**config.mk**
```make
export PLATFORM = ihp-sg13g2
export DESIGN_NAME = sa_wresp_merge
export DESIGN_NICKNAME = d
export VERILOG_FILES = /design/src/rtl/sa_wresp_merge.sv
export SDC_FILE = /design/constraint.sdc
export NUM_CORES = 1
export LEC_CHECK = 0
export BUFFER_PORTS_ARGS = -buffer_cell sg13g2_buf_1
export CORE_MARGIN = 25
export CORE_UTILIZATION = 53
export DETAILED_ROUTE_END_ITERATION = 6
export HOLD_SLACK_MARGIN = 0.06
export PLACE_DENSITY = 0.87
export SLEW_MARGIN = 0
export SYNTH_ARGS = -nofsm -noshare
export SYNTH_HDL_FRONTEND = slang
export SYNTH_SLANG_ARGS = --single-unit
```
**constraint.sdc**
```tcl
create_clock -name ACLK_i -period 1.8 [get_ports ACLK_i]
set_clock_uncertainty 0.1 [all_clocks]
set_input_delay 0 -clock ACLK_i [delete_from_list [all_inputs] [get_ports ACLK_i]]
set_output_delay 0 -clock ACLK_i [all_outputs]
set_load 0.01 [all_outputs]
```
**src/rtl/sa_wresp_merge.sv**
```systemverilog
// Write-response merger: tracks issued AWs, folds split sub-responses into one
// prioritised BRESP and routes the merged response to the originating master.
module sa_wresp_merge #(
  parameter int MST_AMT         = 4,
  parameter int OUTSTANDING_AMT = 8,
  parameter int MST_ID_W        = $clog2(MST_AMT),
  parameter int TRANS_MST_ID_W  = 5,
  parameter int TRANS_SLV_ID_W  = TRANS_MST_ID_W + MST_ID_W,
  parameter int TRANS_WR_RESP_W = 2,
  parameter int SPLIT_W         = 3
) (
  input  logic                                ACLK_i,
  input  logic                                ARESET_i,
  input  logic [TRANS_SLV_ID_W-1:0]           AW_AxID_i,
  input  logic [SPLIT_W-1:0]                  AW_split_num_i,
  input  logic                                AW_shift_en_i,
  output logic                                AW_stall_o,
  input  logic [TRANS_SLV_ID_W-1:0]           s_BID_i,
  input  logic [TRANS_WR_RESP_W-1:0]          s_BRESP_i,
  input  logic                                s_BVALID_i,
  output logic                                s_BREADY_o,
  output logic [TRANS_MST_ID_W*MST_AMT-1:0]   dsp_BID_o,
  output logic [TRANS_WR_RESP_W*MST_AMT-1:0]  dsp_BRESP_o,
  output logic [MST_AMT-1:0]                  dsp_BVALID_o,
  input  logic [MST_AMT-1:0]                  dsp_BREADY_i,
  output logic                                id_mismatch_o
);

  localparam int PTR_W = $clog2(OUTSTANDING_AMT);
  localparam int ENT_W = SPLIT_W + TRANS_SLV_ID_W;
  localparam int RK_W  = TRANS_WR_RESP_W + 1;

  typedef enum logic {EMPTY, FULL} out_state_e;

  logic [ENT_W-1:0]           fifo_mem [OUTSTANDING_AMT];
  logic [PTR_W:0]             wr_ptr, rd_ptr;
  logic                       fifo_full, fifo_empty;
  logic                       push, pop;
  logic [ENT_W-1:0]           head;
  logic [SPLIT_W-1:0]         head_split;
  logic [TRANS_SLV_ID_W-1:0]  head_id;

  logic [SPLIT_W-1:0]         sub_cnt;
  logic [TRANS_WR_RESP_W-1:0] acc_resp;
  logic                       acc_vld;
  logic [TRANS_WR_RESP_W-1:0] merged_resp;
  logic                       handshake, final_hs;

  out_state_e                 out_state, out_state_nxt;
  logic [MST_ID_W-1:0]        out_mst;
  logic [TRANS_MST_ID_W-1:0]  out_id;
  logic [TRANS_WR_RESP_W-1:0] out_resp;
  logic                       drain;
  logic                       mismatch_q;

  // Ordering used for merging: DECERR > SLVERR > OKAY > EXOKAY.
  function automatic logic [RK_W-1:0] resp_rank(input logic [TRANS_WR_RESP_W-1:0] r);
    if (r == TRANS_WR_RESP_W'(0))      return RK_W'(1);
    else if (r == TRANS_WR_RESP_W'(1)) return RK_W'(0);
    else                               return {1'b0, r} + RK_W'(1);
  endfunction

  assign fifo_empty = (wr_ptr == rd_ptr);
  assign fifo_full  = (wr_ptr[PTR_W] != rd_ptr[PTR_W]) &&
                      (wr_ptr[PTR_W-1:0] == rd_ptr[PTR_W-1:0]);
  assign head       = fifo_mem[rd_ptr[PTR_W-1:0]];
  assign head_split = head[ENT_W-1 -: SPLIT_W];
  assign head_id    = head[TRANS_SLV_ID_W-1:0];

  assign drain      = (out_state == FULL) && dsp_BREADY_i[out_mst];
  assign s_BREADY_o = !ARESET_i && !fifo_empty &&
                      ((sub_cnt < head_split) || (out_state == EMPTY) || drain);
  assign handshake  = s_BVALID_i && s_BREADY_o;
  assign final_hs   = handshake && (sub_cnt == head_split);
  assign pop        = final_hs;
  // A push at full is accepted only when the head is retiring in the same cycle.
  assign push       = AW_shift_en_i && (!fifo_full || pop);
  assign AW_stall_o = fifo_full && !ARESET_i;

  always_comb begin
    merged_resp = acc_resp;
    if (!acc_vld || (resp_rank(s_BRESP_i) > resp_rank(acc_resp))) merged_resp = s_BRESP_i;
  end

  always_ff @(posedge ACLK_i) begin
    if (push) fifo_mem[wr_ptr[PTR_W-1:0]] <= {AW_split_num_i, AW_AxID_i};
  end

  always_ff @(posedge ACLK_i) begin
    if (ARESET_i) begin
      wr_ptr <= '0;
      rd_ptr <= '0;
    end else begin
      if (push) wr_ptr <= wr_ptr + 1'b1;
      if (pop)  rd_ptr <= rd_ptr + 1'b1;
    end
  end

  always_ff @(posedge ACLK_i) begin
    if (ARESET_i) begin
      sub_cnt  <= '0;
      acc_resp <= '0;
      acc_vld  <= 1'b0;
    end else if (final_hs) begin
      sub_cnt  <= '0;
      acc_resp <= '0;
      acc_vld  <= 1'b0;
    end else if (handshake) begin
      sub_cnt  <= sub_cnt + 1'b1;
      acc_resp <= merged_resp;
      acc_vld  <= 1'b1;
    end
  end

  always_ff @(posedge ACLK_i) begin
    if (ARESET_i)                              mismatch_q <= 1'b0;
    else if (handshake && (s_BID_i != head_id)) mismatch_q <= 1'b1;
  end

  always_ff @(posedge ACLK_i) begin
    if (ARESET_i) out_state <= EMPTY;
    else          out_state <= out_state_nxt;
  end

  always_comb begin
    out_state_nxt = out_state;
    case (out_state)
      EMPTY:   if (final_hs) out_state_nxt = FULL;
      FULL:    if (final_hs) out_state_nxt = FULL;
               else if (drain) out_state_nxt = EMPTY;
      default: out_state_nxt = EMPTY;
    endcase
  end

  always_ff @(posedge ACLK_i) begin
    if (ARESET_i) begin
      out_mst  <= '0;
      out_id   <= '0;
      out_resp <= '0;
    end else if (final_hs) begin
      out_mst  <= s_BID_i[TRANS_SLV_ID_W-1 -: MST_ID_W];
      out_id   <= s_BID_i[TRANS_MST_ID_W-1:0];
      out_resp <= merged_resp;
    end
  end

  always_comb begin
    dsp_BVALID_o  = '0;
    dsp_BID_o     = '0;
    dsp_BRESP_o   = '0;
    id_mismatch_o = 1'b0;
    if (!ARESET_i) begin
      if (out_state == FULL) dsp_BVALID_o[out_mst] = 1'b1;
      dsp_BID_o     = {MST_AMT{out_id}};
      dsp_BRESP_o   = {MST_AMT{out_resp}};
      id_mismatch_o = mismatch_q;
    end
  end

endmodule

```
# == Word-level counts from Yosys, hierarchy flattened ==
# Memory sizes are Yosys's and may differ from the RTL's. A register that Yosys moved wholly into a read port is not among the register bits.
# Index checks and enable logic that the tools add are counted.
# classes
addsub,5
n_lt_le_gt_ge,4
n_eq_ne,7
mux,22
n_bitwise,1
n_reduce_logical,21
# ops
cell,n
$mux 20,1
$mux 3,6
$logic_and 1x1->1,10
$add 4x1->4 const B,2
$mux 1,8
$mux 4,2
$mux 8,1
$ne 7x7->1,1
$add 2x1->3 const B,2
$eq 3x3->1,2
$eq 2x1->1 const B,2
$eq 4x4->1,1
$logic_not 1->1,4
$logic_not 2->1,2
$logic_or 1x1->1,4
$add 3x1->3 const B,1
$gt 3x3->1,1
$lt 2x3->1 const B,1
$lt 3x3->1,1
$bmux 1 s2,1
$demux 1 s2,1
$ge 2x1->1 const B,1
$mux 2,1
$pmux 1 s2,1
other kinds (3),3
# word_totals
ff_bits,25
ram_bits,80
inputBits,27
out_inout_bits,35
memories,1
# mem_list
name,words,word_bits,read_ports,rd_ports_with_merged_regs,write_ports,line,rtl
fifo_mem,8,10,1,1,1,35,logic [ENT_W-1:0] fifo_mem [OUTSTANDING_AMT];

# == Logic depth before layout (Yosys ltp) ==
# Gate-level depths: netlist (run 1).
# logic_depth
word_depth,11
depth_mapped,11
mapped_depth_nobuf,8

# == Worst setup path after synthesis (run 1) ==
# No wires, ideal clock.
# synth_timing
kind,register -> register
startpoint,register (tool-made name)
endpoint,memory fifo_mem[1][0] in the netlist's numbering
t_arrival_ns,1.589
required_ns,1.578
path_slack_ns,-0.011
path_stages_with_launch,11
n_path_buf,4
path_cell_list,dfrbpq_1 buf_16 buf_16 mux2_1 mux4_1 a221oi_1 nor4_2 buf_4 o21ai_1 buf_8 mux2_1
# synth_rtl
element,line
"end, declared",35

# == Final worst setup path (run 1) ==
# layout_timing
startpoint,register out_mst[1]
endpoint,memory fifo_mem[2][4] in the netlist's numbering
# layout_via
elab_chain_len,11
# layout_rtl
element,line,rtl
"start, declared",50,logic [MST_ID_W-1:0] out_mst;
"start signal, assigned",141,out_mst <= s_BID_i[TRANS_SLV_ID_W-1 -: MST_ID_W];
$bmux 1 s2,70,assign drain = (out_state == FULL) && dsp_BREADY_i[out_mst];
$mux 1 (implied by the code),70,
$logic_and 1x1->1,70,
$logic_or 1x1->1,72,((sub_cnt < head_split) || (out_state == EMPTY) || drain);
$logic_and 1x1->1,71,assign s_BREADY_o = !ARESET_i && !fifo_empty &&
$logic_and 1x1->1,73,assign handshake = s_BVALID_i && s_BREADY_o;
$logic_and 1x1->1,74,assign final_hs = handshake && (sub_cnt == head_split);
$logic_or 1x1->1,77,assign push = AW_shift_en_i && (!fifo_full || pop);
$logic_and 1x1->1,77,
$mux 1,86,"if (push) fifo_mem[wr_ptr[PTR_W-1:0]] <= {AW_split_num_i, AW_AxID_i};"
$mux 1 (implied by the code),86,
# No other way between the ends. The select of a mux whose other input is x is not followed.

==> flow_metrics.env, run 1 <==
export IMPL_syn_to_final_growth_pct=21.73
export IMPL_globalplace_congestion=0.6222
export IMPL_clk_latency_ns=0.35
export IMPL_setup_violations_final=96
export IMPL_worstHoldPathType="in -> reg"
export IMPL_dp_slack_ns=-0.1358
export IMPL_path_clk_slew_ns=0.04
export IMPL_ant_nets=0
export IMPL_p_total_w=0.006116
export IMPL_routedWlPerCell_um=28.27
export IMPL_path_buf_inv=3
export IMPL_final_cells=685
export IMPL_drv_fanout=1
export IMPL_dr_pass1_iters=4
export IMPL_finalInstanceArea_um2=12420
export IMPL_dpl_hpwl_um=14210
export IMPL_start_util=0.5423
export IMPL_drc=0
export IMPL_yosysMostFrequentCell="dfrbpq_1"
export IMPL_tapCellCount=0
export IMPL_io_pins=62
export IMPL_slew_violations=0
export IMPL_synth_common_cells="108 x dfrbpq_1, 99 x mux2_1, 43 x buf_1"
export IMPL_cts_tree="done"
export IMPL_rsz0062_at_grt="yes"
export IMPL_die_h_um=188.7
export IMPL_fill_cells=809
export IMPL_worst_ir_drop_vdd_uv=5753
export IMPL_slowest_stage="mux4_1"
export IMPL_netlist_area_leader_share=0.5186
export IMPL_synth_avg_cell_area_um2=21.94
export IMPL_slew_headroom=0.9086
export IMPL_reg2regPathDepth=10
export IMPL_ys_seq_area_frac=0.5186
export IMPL_p_per_area_nw_per_um2=492.5
export IMPL_synth_cells=465
export IMPL_crit_path_end_kind="register"
export IMPL_num_rows=36
export IMPL_drt_wl_total_um=19360
export IMPL_drt_iter0_markers=249
export IMPL_yosysWarnings=1
export IMPL_required_ns=1.92
export IMPL_hold_viol_final=0
export IMPL_synth_main_ff_cell="dfrbpq_1"
export IMPL_cp_depth=10
export IMPL_antenna_cells=0
export IMPL_maxCapViolCount=0
export IMPL_tightest_slew_ns=0.2293
export IMPL_drive_gt1_frac=0.1124
export IMPL_dp_cells=631
export IMPL_core_um2=18810
export IMPL_r2r_slack_ns=-0.08
export IMPL_fmax_ghz=0.5310
export IMPL_port_buffers=61
export IMPL_cts_max_path_buffers=2
export IMPL_yosys_register_bits=108
export IMPL_placed_area_um2=11350
export IMPL_grt_ovfl_total=0
export IMPL_critPathMaxStageDelay_ns=0.26
export IMPL_leakage_nw=498.0
export IMPL_die_area_um2=35620
export IMPL_fin_nets=710
export IMPL_root_buffer="buf_4"
export IMPL_synth_cell_types=36
export IMPL_startpoint_type="register"
export IMPL_crit_family="multiplexers"
export IMPL_grt_pass1_vias=4277
export IMPL_setup_slack_ns=-0.08323
export IMPL_holdPathStages=4
export IMPL_synthTopCellsByArea="dfrbpq_1 52%, mux2_1 18%, mux4_1 6.7%"
export IMPL_numCtsBuffers=17
export IMPL_period_share=1.046
export IMPL_path_max_fanout=8
export IMPL_clock_sinks=108
export IMPL_grt_antenna_before_repair=0
export IMPL_grt_start_max_net_pins=17
export IMPL_fin_util=0.6602
export IMPL_cp_cell_sequence="mux4_1, nand2b_1, a21o_1, a221oi_1, buf_2, nor4_2, buf_8, o21ai_1, buf_4, mux2_1"
export IMPL_dr_total_vias=4102
export IMPL_synth_largest_area_cell="dfrbpq_1"
export IMPL_synth_area_um2=10200
export IMPL_failed_checks="max-fanout violations, negative setup slack"
export IMPL_routed_via_density=5.988
export IMPL_grt_pass1_wl_um=30190
export IMPL_status="complete, but fails checks"
export IMPL_die_x_um=188.7
export IMPL_grt_use_total=0.07378
export IMPL_period_needed_ns=1.883
export IMPL_cts_max_level=4
export IMPL_arrival_ns=2.00
export IMPL_crit_type="reg -> reg"
[worst paths after layout]
kind | start | end
setup / recovery | out_mst[1]$_SDFFE_PP0P_ | fifo_mem[2][4]$_DFFE_PP_
hold / removal | s_BRESP_i[1] | acc_resp[1]$_SDFFE_PP0P_
setup reg to reg | out_mst[1]$_SDFFE_PP0P_ | fifo_mem[2][4]$_DFFE_PP_
hold reg to reg | mismatch_q$_SDFFE_PP0P_ | mismatch_q$_SDFFE_PP0P_
[flip-flops by register name, indices dropped and copies added (netlist names), named ones only]
register    flops
out_id          5
acc_resp        2
mismatch_q      1
out_mst         2
out_state       1
acc_vld         1
rd_ptr          4
wr_ptr          4
out_resp        2
fifo_mem       80
sub_cnt         3
[per-stage QoR]
stage | TNS [ns] | hold WS, ns
floorplan | 0 | 0.005748
detailed placement | -5.831 | 0.1217
global route | -20.90 | 0.1370
finish | -5.448 | 0.1532
global placement | -1.232 | 0.1011
CTS | -0.5282 | -0.1457
[worst min-delay path: cells and delay by family]
kind / cells / cell delay [ns]
and+or+nand+nor: 1 / 0.04
buffers and inverters: 2 / 0.47
AOI/OAI and AO/OA: 1 / 0.05
[layout make-up]
type | instances | area (um2) | share of cell area
clock inverters | 4 | 21.77 | 0.001753
multi-input cells | 280 | 4148 | 0.3340
flip-flops and latches | 108 | 5296 | 0.4264
repair buffers | 152 | 1687 | 0.1359
inverters | 16 | 90.72 | 0.007305
tie cells | 108 | 783.8 | 0.06311
clock buffers | 17 | 391.9 | 0.03156
[where the power goes]
group / total [W] / internal (W) / switching [W]
combinational: 0.000822 / 0.000511 / 0.000310
clock: 0.00124 / 0.000678 / 0.000561
sequential: 0.00405 / 0.00388 / 0.000178
[cells by family (layout without fill, tap and decap cells)]
group / after synthesis / after routing / share of synthesized area
buffers and inverters: 76 / 189 / 0.07825
AO/OA/AOI/OAI: 43 / 43 / 0.04161
XOR/XNOR: 14 / 14 / 0.01992
multiplexers: 117 / 117 / 0.2433
flip-flops: 108 / 108 / 0.5186
other: 1 / 108 / 0.0007114
AND/OR/NAND/NOR: 106 / 106 / 0.09764
[layout by cell type (no fill, tap or decap), types with 2 or more instances in the layout]
master         netlist  final
and4_1               2      2
dfrbpq_2             0      3
mux4_1              18     18
nand2b_1             5      5
xnor2_1              8      8
nand3b_1             3      3
nor3_1              11     10
nor4_1               4      4
inv_2                1      2
nand2_2              1      3
a21oi_1             16     12
dlygate4sd3_1        0     24
buf_8               11     34
nor4_2               2      2
nor2b_1             13     13
nand4_1              3      3
buf_4                2      7
buf_1               43     88
inv_1               15     18
or4_1                4      4
and3_1               2      2
a221oi_1             2      2
xor2_1               6      6
nor2_1              13     12
mux2_1              99     98
a21o_1               3      3
o21ai_1             19     19
or3_1                4      4
or2_1                2      2
tiehi                1    108
nand3_1              8      8
dfrbpq_1           108    105
a21oi_2              2      6
buf_2                2     16
nand2_1             28     26
[metal layers]
metal   share of wire  wire (um)  GRT usage
Metal5        0.00098         19          0
Metal4          0.037        720  0.0001237
Metal3           0.44       8486     0.1153
Metal2           0.52      10140     0.1876
[timing repair]
action,CTS,global route
gates resized for setup,14,24
setup endpoints to repair,106,109
hold buffers,23,1
setup buffers,9,1
endpoints found under the hold margin,99,8
pin swaps,15,6
No activity file was read; power rests on OpenSTA's default activity.
==> run 2, diff against run 1 <==
--- a/config.mk
+++ b/config.mk
@@ -11,6 +11,7 @@
 export DETAILED_ROUTE_END_ITERATION = 6
 export HOLD_SLACK_MARGIN = 0.06
 export PLACE_DENSITY = 0.87
+export RECOVER_POWER = 100
 export SLEW_MARGIN = 0
 export SYNTH_ARGS = -nofsm -noshare
 export SYNTH_HDL_FRONTEND = slang
==> constraint.sdc (replaced) <==
create_clock -name ACLK_i -period 1.7 [get_ports ACLK_i]
set_clock_uncertainty 0.1 [all_clocks]
set_input_delay 0 -clock ACLK_i [delete_from_list [all_inputs] [get_ports ACLK_i]]
set_output_delay 0 -clock ACLK_i [all_outputs]
set_load 0.01 [all_outputs]
==> run 2 against run 1 <==
Compared with the run above: the run still ends with max-fanout violations, negative setup slack unresolved; utilization rose by 1.3 points; highest routed layer is now Metal4; critical path depth fell by 1; sequential share of layout area fell by 0.81 points; design area rose by 1.9%; sequential power rose by 5.9%; clock power rose by 15%; via count rose by 0.63%; global-route usage rose by 0.21 points.
==> flow_metrics.env, run 2 (synthesized netlist as in run 1, its figures left out) <==
export IMPL_status="complete, but fails checks"
export IMPL_failed_checks="max-fanout violations, negative setup slack"
export IMPL_path_clk_slew_ns=0.04
export IMPL_cts_max_level=4
export IMPL_cp_cell_sequence="mux2_1, mux4_1, a221oi_1, buf_2, nor4_2, buf_8, o21ai_1, buf_2, mux2_1"
export IMPL_routedWlPerCell_um=28.53
export IMPL_startpoint_type="register"
export IMPL_dr_total_vias=4128
export IMPL_slew_headroom=0.8863
export IMPL_pwr_share_comb=0.136
export IMPL_critPathMaxStageDelay_ns=0.26
export IMPL_clock_sinks=108
export IMPL_clock_power_share=0.215
export IMPL_drt_wl_total_um=20000
export IMPL_final_setup_tns_ns=-15.58
export IMPL_grt_pass1_vias=4342
export IMPL_crit_type="reg -> reg"
export IMPL_clk_latency_ns=0.35
export IMPL_cts_tree="done"
export IMPL_worst_ir_drop_vdd_uv=5788
export IMPL_numCtsBuffers=17
export IMPL_cts_max_path_buffers=2
export IMPL_metal3_length_um=8632
export IMPL_fill_cells=801
export IMPL_largest_reg_flops=80
export IMPL_num_rows=36
export IMPL_swShare=0.1769
export IMPL_holdWs_ns=0.1193
export IMPL_slew_violations=0
export IMPL_grt_pass1_wl_um=30730
export IMPL_setup_violations_final=107
export IMPL_globalplace_congestion=0.5803
export IMPL_slowest_stage="dfrbpq_2"
export IMPL_p_int_w=0.005447
export IMPL_arrival_ns=2.05
export IMPL_die_h_um=188.7
export IMPL_wl_metal2_um=10800
export IMPL_crit_family="multiplexers"
export IMPL_drv_fanout=1
export IMPL_start_util=0.5423
export IMPL_fmax_ghz=0.5207
export IMPL_required_ns=1.83
export IMPL_drive_gt1_frac=0.1241
export IMPL_grt_start_max_net_pins=17
export IMPL_maxCapViolCount=0
export IMPL_crit_path_end_kind="register"
export IMPL_finalInstanceArea_um2=12660
export IMPL_layout_common_cells="108 x tiehi, 108 x buf_1, 105 x dfrbpq_1"
export IMPL_drt_iter0_markers=299
export IMPL_hold_viol_final=0
export IMPL_core_um2=18810
export IMPL_dp_slack_ns=-0.2592
export IMPL_grt_use_total=0.07584
export IMPL_period_needed_ns=1.920
export IMPL_power_switching_w=0.001171
export IMPL_drc=0
export IMPL_period_share=1.130
export IMPL_grt_ovfl_total=0
export IMPL_wl_metal4_um=568
export IMPL_grt_antenna_before_repair=0
export IMPL_fin_nets=715
export IMPL_antenna_cells=0
export IMPL_worstHoldPathType="in -> reg"
export IMPL_io_pins=62
export IMPL_die_x_um=188.7
export IMPL_routed_via_density=5.889
export IMPL_port_buffers=61
export IMPL_syn_to_final_growth_pct=24.10
export IMPL_setup_slack_ns=-0.2204
export IMPL_dr_pass1_iters=4
export IMPL_placed_area_um2=11310
export IMPL_ant_nets=0
export IMPL_path_buf_inv=3
export IMPL_dpl_hpwl_um=14200
export IMPL_leakage_nw=485.3
export IMPL_tapCellCount=0
export IMPL_p_per_area_nw_per_um2=522.7
export IMPL_path_max_fanout=7
export IMPL_p_seq_frac=0.649
export IMPL_root_buffer="buf_4"
export IMPL_rsz0062_at_grt="yes"
export IMPL_tightest_slew_ns=0.2850
export IMPL_die_area_um2=35620
export IMPL_p_total_w=0.006618
run 2: cell count changes in the layout (fill, tap and decap cells not counted), moves of 2 or more:
cell     before  now
a21oi_1      12    6
a21oi_2       6   12
buf_1        88  108
buf_2        16   10
nand2_1      26   21
nand2_2       3    8
nor4_1        4    2
nor4_2        2    4
run 2: repair_timing:
item,in CTS,in global routing
endpoints found under the setup margin,108,110
setup buffers,7,6
resized for setup,45,21
pin swaps,11,11
hold buffers,23,1
endpoints found under the hold margin,99,8
run 2: path summary, 6_finish.rpt:
path	start	to	slack (ns)	cells past startpoint
setup / recovery	register	fifo_mem[1][7]$_DFFE_PP_	-0.22	9
setup reg to reg	register	fifo_mem[1][7]$_DFFE_PP_	-0.22	9
hold / removal	s_BID_i[2]	out_id[2]$_SDFFE_PP0P_	0.12	4
hold reg to reg	mismatch_q$_SDFFE_PP0P_	mismatch_q$_SDFFE_PP0P_	0.19	2
run 2: area by class of cell:
type | instances | area [um2] | area share
Clock buffer | 28 | 471.7 | 0.03726
Clock inverter | 4 | 21.77 | 0.001720
Inverter | 16 | 94.35 | 0.007452
Multi-Input combinational cell | 280 | 4226 | 0.3338
Sequential cell | 108 | 5296 | 0.4183
Tie cell | 108 | 783.8 | 0.06191
Timing Repair Buffer | 157 | 1767 | 0.1396
run 2: tightest hold or removal path, stage by stage:
cell,delay (ns)
dlygate4sd3_1,0.36
buf_1,0.09
nand2_2,0.04
a21oi_2,0.04
run 2: per-layer routing:
layer   track usage  vias up  part of all wire
Metal1            -     2078                 -
Metal5            0        -                 0
Metal2       0.1961     1953              0.54
Metal3       0.1150       97              0.43
Metal4     0.001361        0             0.028
run 2: stage by stage:
step / util / std cells
3_5_place_dp: 0.6010 / 635
5_1_grt: 0.6730 / 701
2_1_floorplan: - / 572
4_1_cts: 0.6651 / 696
3_3_place_gp: 0.6010 / 635
6_report: 0.6730 / 701
run 2: power groups by stage:
stage / Combinational, W / Clock [W] / Sequential [W]
5_1_grt: 0.000977 / 0.00153 / 0.00433
6_report: 0.000900 / 0.00142 / 0.00429
3_3_place_gp: 0.000757 / 0 / 0.00431
3_5_place_dp: 0.000785 / 0 / 0.00433
2_1_floorplan: 0.000637 / 0 / 0.00425
4_1_cts: 0.000863 / 0.00144 / 0.00429
==> run 3, diff against run 2 <==
--- a/config.mk
+++ b/config.mk
@@ -7,10 +7,10 @@
 export LEC_CHECK = 0
 export BUFFER_PORTS_ARGS = -buffer_cell sg13g2_buf_1
 export CORE_MARGIN = 25
-export CORE_UTILIZATION = 53
+export CORE_UTILIZATION = 36
 export DETAILED_ROUTE_END_ITERATION = 6
 export HOLD_SLACK_MARGIN = 0.06
-export PLACE_DENSITY = 0.87
+export PLACE_DENSITY = 0.65
 export RECOVER_POWER = 100
 export SLEW_MARGIN = 0
 export SYNTH_ARGS = -nofsm -noshare
==> run 3 against run 2 <==
Compared with the run above: the run still ends with max-fanout violations, negative setup slack unresolved; sequential power is essentially flat; via count shrank 3.4%; register-to-register slack better by 0.04 ns; clock-buffer cell count did not move; global-route usage fell by 2.2 points; non-clock buffer count rose by 9; sequential share of layout area down 1.3 points; critical path depth stayed put; design area up 3.3%; utilization decreased by 20 points; fmax grew 1.9%; largest cell class unchanged.
==> flow_metrics.env, run 3 (synthesized netlist as in run 1, its figures left out) <==
export IMPL_die_area_um2=47670
export IMPL_final_common_cell="buf_1"
export IMPL_setup_violations_final=109
export IMPL_fill_cells=1568
export IMPL_ant_nets=0
export IMPL_clk_latency_ns=0.30
export IMPL_dr_pass1_iters=4
export IMPL_antenna_cells=0
export IMPL_die_x_um=218.3
export IMPL_tapCellCount=0
export IMPL_status="complete, but fails checks"
export IMPL_slew_headroom=0.9157
export IMPL_critPathMaxStageDelay_ns=0.28
export IMPL_grt_pass1_vias=4284
export IMPL_p_per_area_nw_per_um2=565.9
export IMPL_swShare=0.1683
export IMPL_die_h_um=218.3
export IMPL_setup_slack_ns=-0.1853
export IMPL_grt_use_total=0.05387
export IMPL_cts_max_level=4
export IMPL_placed_area_um2=11330
export IMPL_worstHoldPathType="in -> reg"
export IMPL_cp_cell_sequence="mux2_1, mux4_1, buf_1, xnor2_1, nand2_2, or4_1, a21oi_2, buf_8, mux2_1"
export IMPL_hold_viol_final=0
export IMPL_final_setup_tns_ns=-15.29
export IMPL_routed_via_density=5.618
export IMPL_grt_start_max_net_pins=17
export IMPL_io_pins=62
export IMPL_multi_input_area_um2=4193
export IMPL_tightest_slew_ns=0.2114
export IMPL_period_needed_ns=1.885
export IMPL_dr_total_vias=3989
export IMPL_failed_checks="max-fanout violations, negative setup slack"
export IMPL_fin_nets=724
export IMPL_fin_util=0.4694
export IMPL_grt_pass1_wl_um=29220
export IMPL_required_ns=1.78
export IMPL_globalplace_congestion=0.5720
export IMPL_metal3_length_um=9093
export IMPL_syn_to_final_growth_pct=28.19
export IMPL_drt_iter0_markers=152
export IMPL_register_area_um2=5296
export IMPL_cts_max_path_buffers=2
export IMPL_arrival_ns=1.96
export IMPL_core_um2=27860
export IMPL_drive_gt1_frac=0.1225
export IMPL_num_rows=44
export IMPL_maxCapViolCount=0
export IMPL_cts_tree="done"
export IMPL_period_share=1.109
export IMPL_wl_metal2_um=9852
export IMPL_dpl_hpwl_um=14040
export IMPL_root_buffer="buf_8"
export IMPL_drt_wl_total_um=19170
export IMPL_layout_common_cells="111 x buf_1, 108 x tiehi, 105 x dfrbpq_1"
export IMPL_leakage_nw=1016
export IMPL_power_switching_w=0.001245
export IMPL_path_clk_slew_ns=0.03
export IMPL_crit_type="reg -> reg"
export IMPL_crit_path_end_kind="register"
export IMPL_clock_sinks=108
export IMPL_worst_ir_drop_vdd_uv=8900
export IMPL_grt_ovfl_total=0
export IMPL_wl_metal4_um=219
export IMPL_p_int_w=0.006155
export IMPL_path_max_fanout=7
export IMPL_fmax_ghz=0.5304
export IMPL_p_seq_frac=0.578
export IMPL_rsz0062_at_grt="yes"
export IMPL_drc=0
export IMPL_clock_power_share=0.302
export IMPL_drv_fanout=1
export IMPL_routedWlPerCell_um=26.99
export IMPL_critPathMostFrequentCell="mux2_1"
export IMPL_grt_antenna_before_repair=0
export IMPL_slowest_stage="or4_1"
export IMPL_largest_reg_flops=80
export IMPL_start_util=0.3662
export IMPL_port_buffers=61
export IMPL_pwr_share_comb=0.119
export IMPL_numCtsBuffers=17
export IMPL_startpoint_type="register"
export IMPL_slew_violations=0
export IMPL_finalInstanceArea_um2=13080
run 3: layout make-up:
type | instances | share of cell area
sequential | 108 | 0.4050
multi-input combinational | 280 | 0.3206
timing repair buffer | 166 | 0.1425
clock buffer | 28 | 0.06340
tie | 108 | 0.05993
inverter | 16 | 0.006937
clock inverter | 4 | 0.001665
run 3: what timing repair did:
action | 4_1_cts | 5_1_grt
pin swaps | 19 | 8
setup buffers | 10 | 8
hold endpoints to repair | 104 | 0
resized for setup | 40 | 21
hold buffers | 24 | 0
setup endpoints to repair | 107 | 109
run 3: critical path: cells and delay by family, from the launching register on:
kind | cells | cell delay (ns)
muxes | 3 | 0.59
buffers and inverters | 2 | 0.23
DFF | 1 | 0.25
and+or+nand+nor | 2 | 0.36
AOI/OAI and AO/OA | 1 | 0.15
xor gates and xnor gates | 1 | 0.09
run 3: power groups by stage:
stage	logic, W	registers (W)	clock network (W)
final	0.000884	0.00428	0.00224
after global routing	0.000971	0.00432	0.00236
after floorplan	0.000637	0.00425	0
after global placement	0.000772	0.00430	0
after CTS	0.000859	0.00428	0.00229
after detailed placement	0.000791	0.00431	0
run 3: metrics by stage:
stage	std cells	power, W	hold slack, ns	setup WS [ns]
floorplan	572	0.004884	0.005748	-0.04401
global placement	636	0.005071	0.1013	-0.1971
detailed placement	636	0.005104	0.1036	-0.2132
CTS	702	0.007430	0.1478	-0.1661
global route	710	0.007654	0.1757	-0.2881
finish	710	0.007401	0.1756	-0.1853
run 3: per-layer routing:
| layer | global-route usage | part of all wire | vias up |
|---|---|---|---|
| Metal1 | - | - | 2088 |
| Metal3 | 0.09222 | 0.47 | 39 |
| Metal5 | 0 | 0 | - |
| Metal2 | 0.1266 | 0.51 | 1862 |
| Metal4 | 0 | 0.011 | 0 |
run 3: path summary, 6_finish.rpt:
path	startpoint	endpoint	slack, ns	depth (start not counted)
worst max register to register	register	fifo_mem[0][0]$_DFFE_PP_	-0.19	9
worst min register to register	out_id[3]$_SDFFE_PP0P_	out_id[3]$_SDFFE_PP0P_	0.19	2
worst min-delay path	s_BID_i[6]	out_mst[1]$_SDFFE_PP0P_	0.18	4
worst max-delay path	register	fifo_mem[0][0]$_DFFE_PP_	-0.19	9
